<file path="src/rtl/prog_loader.sv">
// ============================================================================
//  Module      : prog_loader
//  Description : Boot-time loader. Turns a UART byte stream (ISIZE, DSIZE,
//                instruction image, data image) into 128-bit imem line writes
//                and 32-bit dmem word writes, then raises DONE.
//  Revision    : 1.0 - initial release
// ============================================================================
`default_nettype none

module prog_loader #(
    parameter logic [31:0] DMEM_BASE      = 32'h0,
    parameter int unsigned IMEM_MAX_BYTES = 8192,
    parameter int unsigned DMEM_MAX_BYTES = 8192
) (
    input  logic         clk,
    input  logic         reset_x,
    input  logic [7:0]   rx_data,
    input  logic         rx_valid,
    output logic [31:0]  ADDR,
    output logic [127:0] DATA,
    output logic         WE_128,
    output logic         WE_32,
    output logic         DONE,
    output logic         ERR
);

    localparam logic [2:0] S_HDR_I = 3'd0;
    localparam logic [2:0] S_HDR_D = 3'd1;
    localparam logic [2:0] S_IMEM  = 3'd2;
    localparam logic [2:0] S_DMEM  = 3'd3;
    localparam logic [2:0] S_FIN   = 3'd4;
    localparam logic [2:0] S_ERROR = 3'd5;

    localparam logic [31:0] C_IMEM_MAX = 32'(IMEM_MAX_BYTES);
    localparam logic [31:0] C_DMEM_MAX = 32'(DMEM_MAX_BYTES);

    logic [2:0]  r_state;
    logic [1:0]  r_hdr_cnt;
    logic [23:0] r_hdr;
    logic [31:0] r_isize;
    logic [31:0] r_dsize;
    logic [31:0] r_remain;
    logic [3:0]  r_byte_cnt;

    logic [31:0]  w_hdr_word;
    logic         w_hdr_bad;
    logic [31:0]  w_remain_dec;
    logic [127:0] w_shift;

    // Header bytes enter from the top so byte k ends up at [8k+7:8k]
    assign w_hdr_word   = {rx_data, r_hdr};
    assign w_hdr_bad    = (r_isize[3:0] != 4'd0) || (w_hdr_word[1:0] != 2'd0) ||
                          (r_isize > C_IMEM_MAX) || (w_hdr_word > C_DMEM_MAX);
    assign w_remain_dec = r_remain - 32'd1;
    assign w_shift      = {rx_data, DATA[127:8]};

    always_ff @(posedge clk or negedge reset_x) begin
        if (!reset_x) begin
            r_state    <= S_HDR_I;
            r_hdr_cnt  <= 2'd0;
            r_hdr      <= 24'd0;
            r_isize    <= 32'd0;
            r_dsize    <= 32'd0;
            r_remain   <= 32'd0;
            r_byte_cnt <= 4'd0;
            ADDR       <= 32'd0;
            DATA       <= 128'd0;
            WE_128     <= 1'b0;
            WE_32      <= 1'b0;
            DONE       <= 1'b0;
            ERR        <= 1'b0;
        end else begin
            WE_128 <= 1'b0;
            WE_32  <= 1'b0;

            // Address advances on the edge that closes a strobe cycle
            if (WE_128) begin
                ADDR <= (r_state == S_DMEM) ? DMEM_BASE : ADDR + 32'd16;
            end else if (WE_32) begin
                ADDR <= ADDR + 32'd4;
            end

            if (r_state == S_FIN) begin
                DONE <= 1'b1;
            end

            case (r_state)
                S_HDR_I: begin
                    if (rx_valid) begin
                        r_hdr     <= w_hdr_word[31:8];
                        r_hdr_cnt <= r_hdr_cnt + 2'd1;
                        if (r_hdr_cnt == 2'd3) begin
                            r_isize <= w_hdr_word;
                            r_state <= S_HDR_D;
                        end
                    end
                end

                S_HDR_D: begin
                    if (rx_valid) begin
                        r_hdr     <= w_hdr_word[31:8];
                        r_hdr_cnt <= r_hdr_cnt + 2'd1;
                        if (r_hdr_cnt == 2'd3) begin
                            r_dsize <= w_hdr_word;
                            if (w_hdr_bad) begin
                                r_state <= S_ERROR;
                                ERR     <= 1'b1;
                            end else if (r_isize != 32'd0) begin
                                r_state  <= S_IMEM;
                                r_remain <= r_isize;
                            end else if (w_hdr_word != 32'd0) begin
                                r_state  <= S_DMEM;
                                r_remain <= w_hdr_word;
                                ADDR     <= DMEM_BASE;
                            end else begin
                                r_state <= S_FIN;
                                DONE    <= 1'b1;
                            end
                        end
                    end
                end

                S_IMEM: begin
                    if (rx_valid) begin
                        DATA       <= w_shift;
                        r_byte_cnt <= r_byte_cnt + 4'd1;
                        r_remain   <= w_remain_dec;
                        if (r_byte_cnt == 4'hF) begin
                            WE_128 <= 1'b1;
                        end
                        if (w_remain_dec == 32'd0) begin
                            r_byte_cnt <= 4'd0;
                            if (r_dsize != 32'd0) begin
                                r_state  <= S_DMEM;
                                r_remain <= r_dsize;
                            end else begin
                                r_state <= S_FIN;
                            end
                        end
                    end
                end

                S_DMEM: begin
                    if (rx_valid) begin
                        DATA       <= w_shift;
                        r_byte_cnt <= r_byte_cnt + 4'd1;
                        r_remain   <= w_remain_dec;
                        if (r_byte_cnt[1:0] == 2'b11) begin
                            WE_32 <= 1'b1;
                        end
                        if (w_remain_dec == 32'd0) begin
                            r_state <= S_FIN;
                        end
                    end
                end

                default: begin
                    // FIN and ERROR hold until reset; rx_valid is ignored
                end
            endcase
        end
    end

endmodule

`default_nettype wire

</file>
<file path="config.mk">
export PLATFORM = ihp-sg13g2
export DESIGN_NAME = prog_loader
export DESIGN_NICKNAME = d
export VERILOG_FILES = /design/src/rtl/prog_loader.sv
export SDC_FILE = /design/constraint.sdc
export NUM_CORES = 1
export LEC_CHECK = 0
export BUFFER_PORTS_ARGS = -buffer_cell sg13g2_buf_2
export CAP_MARGIN = 25
export CORE_MARGIN = 20
export CORE_UTILIZATION = 35
export CTS_BUF_LIST = sg13g2_buf_16
export DETAILED_ROUTE_END_ITERATION = 6
export GPL_ROUTABILITY_DRIVEN = 0
export GPL_TIMING_DRIVEN = 0
export PLACE_DENSITY = 0.62
export SLEW_MARGIN = 20
export SYNTH_ARGS = -nofsm -noshare
export SYNTH_HDL_FRONTEND = slang
export SYNTH_SLANG_ARGS = --single-unit
</file>
<file path="constraint.sdc">
create_clock -name clk -period 2.91 [get_ports clk]
set_input_delay 0.291 -clock clk [delete_from_list [all_inputs] [get_ports clk]]
set_output_delay 0.291 -clock clk [all_outputs]
set_load 0.03 [all_outputs]
</file>
Word level (Yosys, flattened, before mapping)
Index checks and enable logic that the tools add are counted.
Widths: inputs -> output; s select.
{"block": "word_totals", "reg_bits": 293, "latchBits": 0, "mem_bits_rw": 0, "rom_bits": 0, "output_inout_bits": 164, "elab_cells": 109, "mem_count": 0}
{"block": "op_classes", "addsub": 5, "mul": 0, "div": 0, "magnitude_cmp": 2, "n_eq_ne": 17, "shift": 0, "n_mux": 49, "bitwise_logic": 0, "reduce_logical": 23}
{"cell": "$mux 32", "count": 18}
{"cell": "$pmux 32 s3", "count": 1}
{"cell": "$reduce_bool 32->1", "count": 3}
{"cell": "$gt 32x14->1 const B", "count": 2}
{"cell": "$mux 3", "count": 12}
{"cell": "$add 32x3->32 const B", "count": 1}
{"cell": "$add 32x5->32 const B", "count": 1}
{"cell": "$logic_not 32->1", "count": 1}
{"cell": "$sub 32x1->32 const B", "count": 1}
{"cell": "$ne 2x2->1 const B", "count": 8}
{"cell": "$mux 1", "count": 13}
{"cell": "$mux 4", "count": 3}
{"cell": "$pmux 3 s4", "count": 1}
{"cell": "$reduce_and 3->1", "count": 3}
{"cell": "$reduce_and 9->1", "count": 1}
{"cell": "$pmux 4 s2", "count": 1}
{"cell": "$reduce_bool 4->1", "count": 2}
{"cell": "$reduce_and 7->1", "count": 1}
{"cell": "$eq 3x2->1 const B", "count": 2}
{"cell": "$add 4x1->4 const B", "count": 1}
{"cell": "$eq 2x2->1 const B", "count": 2}
{"cell": "$eq 4x4->1 const B", "count": 1}
{"cell": "$reduce_and 2->1", "count": 2}
{"cell": "$reduce_and 4->1", "count": 1}
{"cell": "other kinds (10)", "count": 14}

Logic depth before layout (Yosys ltp)
Gate-level depths: netlist of the first run.
{"block": "logic_depth", "ltp_word": 9, "ltp_mapped": 12}

Worst setup path before layout of the first run
No wires, ideal clock.
{"block": "synth_path", "kind": "input to register", "from": "input rx_data[6]", "to": "register r_remain[8]", "arrival_ps": 1621, "t_required_ps": 2788, "setup_slack_ps": 1167, "cell_stages": 12, "path_buffers": 5, "path_cell_list": "buf_2 nor4_1 nand3_1 nor2_1 and4_1 buf_8 nand4_1 buf_4 o21ai_1 buf_4 buf_16 mux2_1"}
{"block": "synth_via", "elab_chain_len": 4, "elab_cells_between_ends": 6, "classes_between": "order compare: 1; eq/ne: 2; reduce/logical: 3"}
{"item": "start, declared", "line": "17", "text": "input logic [7:0] rx_data,"}
{"item": "$gt 32x14->1", "line": "53", "text": "(r_isize > C_IMEM_MAX) || (w_hdr_word > C_DMEM_MAX);"}
{"item": "$logic_or 1x1->1", "line": "53"}
{"item": "$ne 2x2->1 (no source line)"}
{"item": "$reduce_and 7->1 (no source line) (*)"}
{"item": "end signal, assigned", "line": "110", "text": "r_remain <= r_isize;"}
{"item": "end signal, assigned", "line": "113", "text": "r_remain <= w_hdr_word;"}
{"item": "end signal, assigned", "line": "127", "text": "r_remain <= w_remain_dec;"}
{"item": "end, declared", "line": "42", "text": "logic [31:0] r_remain;"}
Mark *: on every way between the ends. The rest lies on a longest branch, timed or not.
A chain may end at the register's enable or synchronous reset.

Final worst setup path of the first run
{"block": "layout_path", "from": "register r_isize[2]", "to": "register r_remain[13]"}
{"block": "layout_via", "elab_chain_len": 6, "elab_cells_between_ends": 14, "classes_between": "order compare: 1; eq/ne: 2; mux: 5; reduce/logical: 6"}
{"item": "start, declared", "line": "40", "text": "logic [31:0] r_isize;"}
{"item": "start signal, assigned", "line": "93", "text": "r_isize <= w_hdr_word;"}
{"item": "branches (longest 6 deep; another with $gt 32x14->1)"}
Parallel ways; which one is timed is not known. The select of a mux whose other input is x is not followed.

==> results of run 1 <==
## kinds of logic after synthesis
kind of cell	Yosys count	share of synthesized area
AOI/OAI and AO/OA	144	0.0633
DFF	293	0.584
buffers and inverters	125	0.0451
xor gates and xnor gates	36	0.0213
and+or+nand+nor	294	0.115
muxes	232	0.171
## power groups by stage
stage | Combinational (W) | Clock, W | Sequential (W)
final | 0.000114 | 0.00368 | 0.00538
after floorplan | 0.0000182 | 0 | 0.00542
after CTS | 0.000116 | 0.00370 | 0.00538
after detailed placement | 0.000115 | 0 | 0.00542
after global routing | 0.000125 | 0.00384 | 0.00537
after global placement | 0.0000946 | 0 | 0.00547
## cell type report
type	instances	area [um2]	area share
Sequential cell	293	14400	0.494
Multi-Input combinational cell	706	9100	0.313
Timing Repair Buffer	269	2250	0.0776
Clock buffer	49	2220	0.0765
Buffer	101	978	0.0337
Inverter	24	131	0.00450
Clock inverter	1	10.9	0.000375
## cell usage in the layout (no fill, tap or decap), types with 15 or more instances in the layout
| master | count |
|---|---|
| dfrbpq_1 | 293 |
| mux2_1 | 232 |
| buf_2 | 190 |
| buf_1 | 167 |
| nor2_1 | 71 |
| nand2_1 | 53 |
| buf_16 | 51 |
| o21ai_1 | 42 |
| a21oi_1 | 33 |
| a21o_1 | 28 |
| nor4_1 | 26 |
| inv_1 | 24 |
| nor3_1 | 23 |
| xnor2_1 | 21 |
| a22oi_1 | 21 |
| a221oi_1 | 19 |
| nand3_1 | 16 |
| xor2_1 | 15 |
## through the flow
step | instances | cell area, um2 | setup slack [ns] | total power (W)
2_1_floorplan | 1124 | 24600 | 1.17 | 0.00544
3_3_place_gp | 1290 | 26100 | -1.31 | 0.00556
3_5_place_dp | 1393 | 26800 | 0.607 | 0.00553
4_1_cts | 1443 | 29100 | 0.602 | 0.00920
5_1_grt | 1443 | 29100 | 0.429 | 0.00934
6_report | 1443 | 29100 | 0.548 | 0.00917
## metal layers
metal	global-route usage	vias up	wire, um
Metal5	0	-	12
Metal1	-	4863	-
Metal2	0.187	4730	28500
Metal4	0.00192	8	1820
Metal3	0.130	254	26700
## sequential cells by signal, indices dropped and copies added, names as in the netlist
name and count:
r_state 3, ADDR 32, WE_32 1, DATA 128, r_isize 32, r_dsize 32, r_hdr 24, r_hdr_cnt 2
DONE 1, ERR 1, r_byte_cnt 4, WE_128 1, r_remain 32
## tightest hold or removal path, cell delays in order, from the launching register on
cell and delay [ns]:
dfrbpq_1 0.17, inv_1 0.03, nor2_1 0.03
## cell usage after synthesis, drive strengths merged
cell type    n
a21o        28
a21oi       34
a221oi      19
a22oi       21
and2        13
and3        12
and4         8
buf        101
dfrbpq     293
inv         24
mux2       232
nand2       55
nand2b      10
nand3       16
nand3b       6
nand4       14
nor2        71
nor2b       12
nor3        25
nor4        36
o21ai       42
or2          7
or3          3
or4          6
xnor2       21
xor2        15
## how the worst max path moves through the flow
stage                     slack, ns           end
final                          0.55  r_remain[13]
after global routing           0.43   r_remain[7]
after CTS                      0.60  r_remain[13]
after detailed placement       0.61      ADDR[25]
after global placement        -1.31           ERR
after floorplan                1.17   r_remain[8]
==> results_dict.tcl, run 1 <==
set metrics [dict create \
    worstHoldStart "ADDR[0]" \
    setup_viol 0 \
    syn_inst 1124 \
    rows 69 \
    final_util 0.421 \
    hold_path_depth 2 \
    clock_path_buffers 3 \
    status "finished, final reports clean" \
    nets 1452 \
    syn-num-nets 1135 \
    hp-class "register to register" \
    worst_pin_slew_ns 0.461 \
    ys_ff_latch 293 \
    cp.depth 12 \
    via_count 9855 \
    antenna_left 0 \
    postCtsResizedCells 0 \
    via_per_inst 6.83 \
    fin_skew_ns 0.00567 \
    drtIter0Drc 508 \
    cp.required_ns 3.06 \
    io_pins 175 \
    cts_setup_buffers 0 \
    insertion_delay_ns 0.27 \
    rsz0062_at_grt "false" \
    area_growth_pct 18.3 \
    worstPathMaxFanout 8 \
    synth_top_cell_by_area "dfrbpq_1" \
    drv_slew 0 \
    grt_pass1_vias 10500 \
    n_fill_cell 3976 \
    die_area_um2 93000 \
    fmax_mhz 423 \
    ff2ff_setup_slack_ns 0.55 \
    crit_family "simple AND/OR/NAND/NOR gates" \
    crit_buf_inv 5 \
    hold_ws_ns 0.268 \
    cap_violations 0 \
    clkPwrFrac 0.401 \
    synth_top_area_share 0.584 \
    grt_pass1_wl_um 84100 \
    fp.coreArea_um2 69000 \
    clk_pin_slew_ns 0.03 \
    powerDensity_nw_per_um2 316 \
    finalCritPeriodShare 0.812 \
    nWellTaps 0 \
    die_w_um 305 \
    p_int_w 0.00784 \
    cp_slowest_cell "nand4_1" \
    dp_hpwl_um 43900 \
    r2r_end "r_remain[13]" \
    syn_area_um2 24600 \
    p_comb_frac 0.012 \
    p_leak_nw 2710 \
    vdd_ir_drop_max_mv 8.07 \
    post_drt_wl_per_cell_um 39.5 \
    grt_usage 0.0783 \
    n_antenna_cell 0 \
    antenna_found_initial 0 \
    p_seq_frac 0.586 \
    critPathCaptureType "register" \
    crit_start "r_isize[2]" \
    postCtsHoldBufs 0 \
    grt_overflow 0 \
    cts_tree "done" \
    max_slew_margin 0.816 \
    cp_slowest_stage_delay_ns 0.30 \
    synth_area_leaders "dfrbpq_1 58%, mux2_1 17%, nor2_1 2.1%" \
    cts.sinks 293 \
    path_class "register to register" \
    hold_viol_final 0 \
    ys_seq_area_frac 0.584 \
    r2r_start "r_isize[2]" \
    arrival_ns 2.51 \
    chipHeight_um 305 \
    drv_fanout 0 \
    synth.distinct_cells 35 \
    grt_max_degree 9 \
    ff2ff_path_depth 12 \
    hold_end "ADDR[0]" \
    power.switching_w 0.00132 \
    io_buffers 166 \
    routed_wl_um 57000 \
    h-tree-depth 3 \
    start_util 0.356 \
    drive_above_1_share 0.186 \
    drtPass1Iterations 5 \
    fin_setup_tns_ns 0 \
    path_cells "nor4_2, nand4_1, nor2_1, and4_1, buf_8, nand4_1, buf_4, o21ai_1, buf_4, buf_16, buf_1, mux2_1" \
    post-route-min-period_ns 2.36 \
    drc_errors 0 \
    ys.warnings.count 1 \
    startpoint_type "register" \
    swShare 0.144 \
    avgSynthCellArea_um2 21.9 \
    cts_buffers 46 \
    cts_root_buf "buf_16" \
]
Note: power is estimated with default switching activity, not from simulation.
==> run 2: changes to the inputs <==
--- a/config.mk
+++ b/config.mk
@@ -13,7 +13,7 @@
 export DETAILED_ROUTE_END_ITERATION = 6
 export GPL_ROUTABILITY_DRIVEN = 0
 export GPL_TIMING_DRIVEN = 0
-export PLACE_DENSITY = 0.62
+export PLACE_DENSITY = 0.64
 export SLEW_MARGIN = 20
 export SYNTH_ARGS = -nofsm -noshare
 export SYNTH_HDL_FRONTEND = slang
==> constraint.sdc (replaced) <==
create_clock -name clk -period 2.1 [get_ports clk]
set_input_delay 0.21 -clock clk [delete_from_list [all_inputs] [get_ports clk]]
set_output_delay 0.21 -clock clk [all_outputs]
set_load 0.03 [all_outputs]
==> run 2 against run 1 <==
Net effect: via count is essentially flat; register-to-register slack lost 0.44 ns; global-route usage is essentially flat; worst setup slack lost 0.44 ns; routed wire length shrank 0.37%; highest routed layer unchanged; maximum frequency grew 18%; sequential power grew 38%.
==> results_dict.tcl, run 2 (same netlist as run 1, synthesis figures left out) <==
set metrics [dict create \
    p_leak_nw 2700 \
    wl_metal3_um 26200 \
    drive_above_1_share 0.196 \
    gr-usage-metal3 0.128 \
    cts_buffers 46 \
    status "finished, final reports clean" \
    metal2_usage 0.187 \
    crit_start "r_isize[0]" \
    r2r_end "r_remain[24]" \
    drtIter0Drc 596 \
    largest_register_ffs 128 \
    finalCritPeriodShare 0.951 \
    post_drt_wl_per_cell_um 39.1 \
    powerDensity_nw_per_um2 435 \
    clock_path_buffers 3 \
    dp_hpwl_um 43700 \
    startpoint_type "register" \
    die_w_um 305 \
    fin_setup_tns_ns 0 \
    drtPass1Iterations 4 \
    n_fill_cell 4001 \
    io_buffers 166 \
    layout_commonest_cell "dfrbpq_1" \
    grt_usage 0.0785 \
    fin_skew_ns 0.00805 \
    insertion_delay_ns 0.27 \
    p_seq_frac 0.586 \
    arrival_ns 2.13 \
    multi_input_area_um2 9130 \
    post-route-min-period_ns 2.00 \
    h-tree-depth 3 \
    routed_wl_um 56800 \
    final_cell_area_um2 29200 \
    antenna_left 0 \
    critPathCaptureType "register" \
    hp-class "input pin to register" \
    via_count 9848 \
    clk_pin_slew_ns 0.03 \
    drv_slew 0 \
    endpoint "r_remain[24]" \
    place_area_um2 26800 \
    top_register "DATA" \
    grt_use_metal4 0.00613 \
    ff2ff_setup_slack_ns 0.10 \
    drc_errors 0 \
    vdd_ir_drop_max_mv 5.94 \
    antenna_found_initial 0 \
    ff2ff_path_depth 12 \
    fmax_mhz 501 \
    clkPwrFrac 0.401 \
    cp.required_ns 2.23 \
    max_slew_margin 0.821 \
    rows 69 \
    cts.sinks 293 \
    seq_area_um2 14400 \
    grt_pass1_wl_um 84100 \
    path_class "register to register" \
    chipHeight_um 305 \
    nets 1460 \
    swShare 0.144 \
    grt_overflow 0 \
    cts_root_buf "buf_16" \
    cap_violations 0 \
    p_int_w 0.0109 \
    start_util 0.356 \
    r2r_start "r_isize[0]" \
    setup_viol 0 \
    worstPathMaxFanout 8 \
    total_power_w 0.0127 \
    drv_fanout 0 \
    layout_common_cells "293 x dfrbpq_1, 232 x mux2_1, 197 x buf_2, 162 x buf_1, 70 x nor2_1" \
    worst_pin_slew_ns 0.449 \
    hold_viol_final 0 \
    p_comb_frac 0.012 \
    busiest_layer "Metal2" \
    n_antenna_cell 0 \
    nWellTaps 0 \
    via_per_inst 6.79 \
    fp.coreArea_um2 69000 \
    hold_ws_ns 0.197 \
    cts_tree "done" \
    grt_pass1_vias 10600 \
    area_growth_pct 18.9 \
    dr_wl_metal4_um 2660 \
    power.switching_w 0.00183 \
    die_area_um2 93000 \
    routedLengthmetal2_um 27900 \
    grt_max_degree 9 \
    io_pins 175 \
]
[run 2: layout make-up]
type,instances,area share
sequential,293,0.491
multi-input combinational,706,0.313
timing repair buffer,277,0.0817
clock buffer,49,0.0761
buffer,101,0.0335
inverter,24,0.00447
clock inverter,1,0.000373
[run 2: what timing repair did]
item	4_1_cts	5_1_grt
pin swaps	3	3
endpoints found under the hold margin	0	0
setup endpoints to repair	49	40
hold buffers	0	0
resized for setup	6	13
setup buffers	4	4
gates cloned	0	0
[run 2: power by group through the flow]
| stage | clock network (W) | registers (W) | logic [W] |
|---|---|---|---|
| finish | 0.00510 | 0.00745 | 0.000157 |
| global route | 0.00533 | 0.00745 | 0.000172 |
| CTS | 0.00511 | 0.00745 | 0.000160 |
| detailed placement | 0 | 0.00751 | 0.000159 |
| global placement | 0 | 0.00758 | 0.000130 |
| floorplan | 0 | 0.00751 | 0.0000252 |
[run 2: worst max-delay path: stages (launching register included)]
cell      delay (ns)
dfrbpq_1        0.22
nor4_2          0.20
nand4_1         0.13
buf_2           0.12
buf_1           0.09
nor4_2          0.22
nand2_2         0.13
nand4_1         0.09
buf_4           0.12
buf_2           0.11
buf_1           0.24
a221oi_1        0.14
o21ai_1         0.07
[run 2: how the worst min path moves through the flow]
stage                            start            to  slack, ns  cells past startpoint
final                         rx_valid        WE_128       0.20                      3
after detailed placement       ADDR[1]       ADDR[1]       0.26                      2
after global routing          rx_valid        WE_128       0.18                      3
after CTS                     rx_valid        WE_128       0.17                      3
after floorplan           r_hdr_cnt[1]  r_hdr_cnt[1]       0.26                      1
after global placement         ADDR[0]       ADDR[0]       0.26                      2
[run 2: metal layers]
layer / part of all wire / up-vias
Metal1: - / 4870
Metal5: 0.0011 / -
Metal2: 0.49 / 4688
Metal3: 0.46 / 282
Metal4: 0.047 / 8
[run 2: per-stage QoR]
stage,setup WS (ns),util,instances
3_5_place_dp,-0.344,0.389,1393
5_1_grt,-0.00176,0.423,1451
2_1_floorplan,0.411,-,1124
6_report,0.103,0.423,1451
3_3_place_gp,-1.96,0.378,1290
4_1_cts,0.0107,0.422,1447
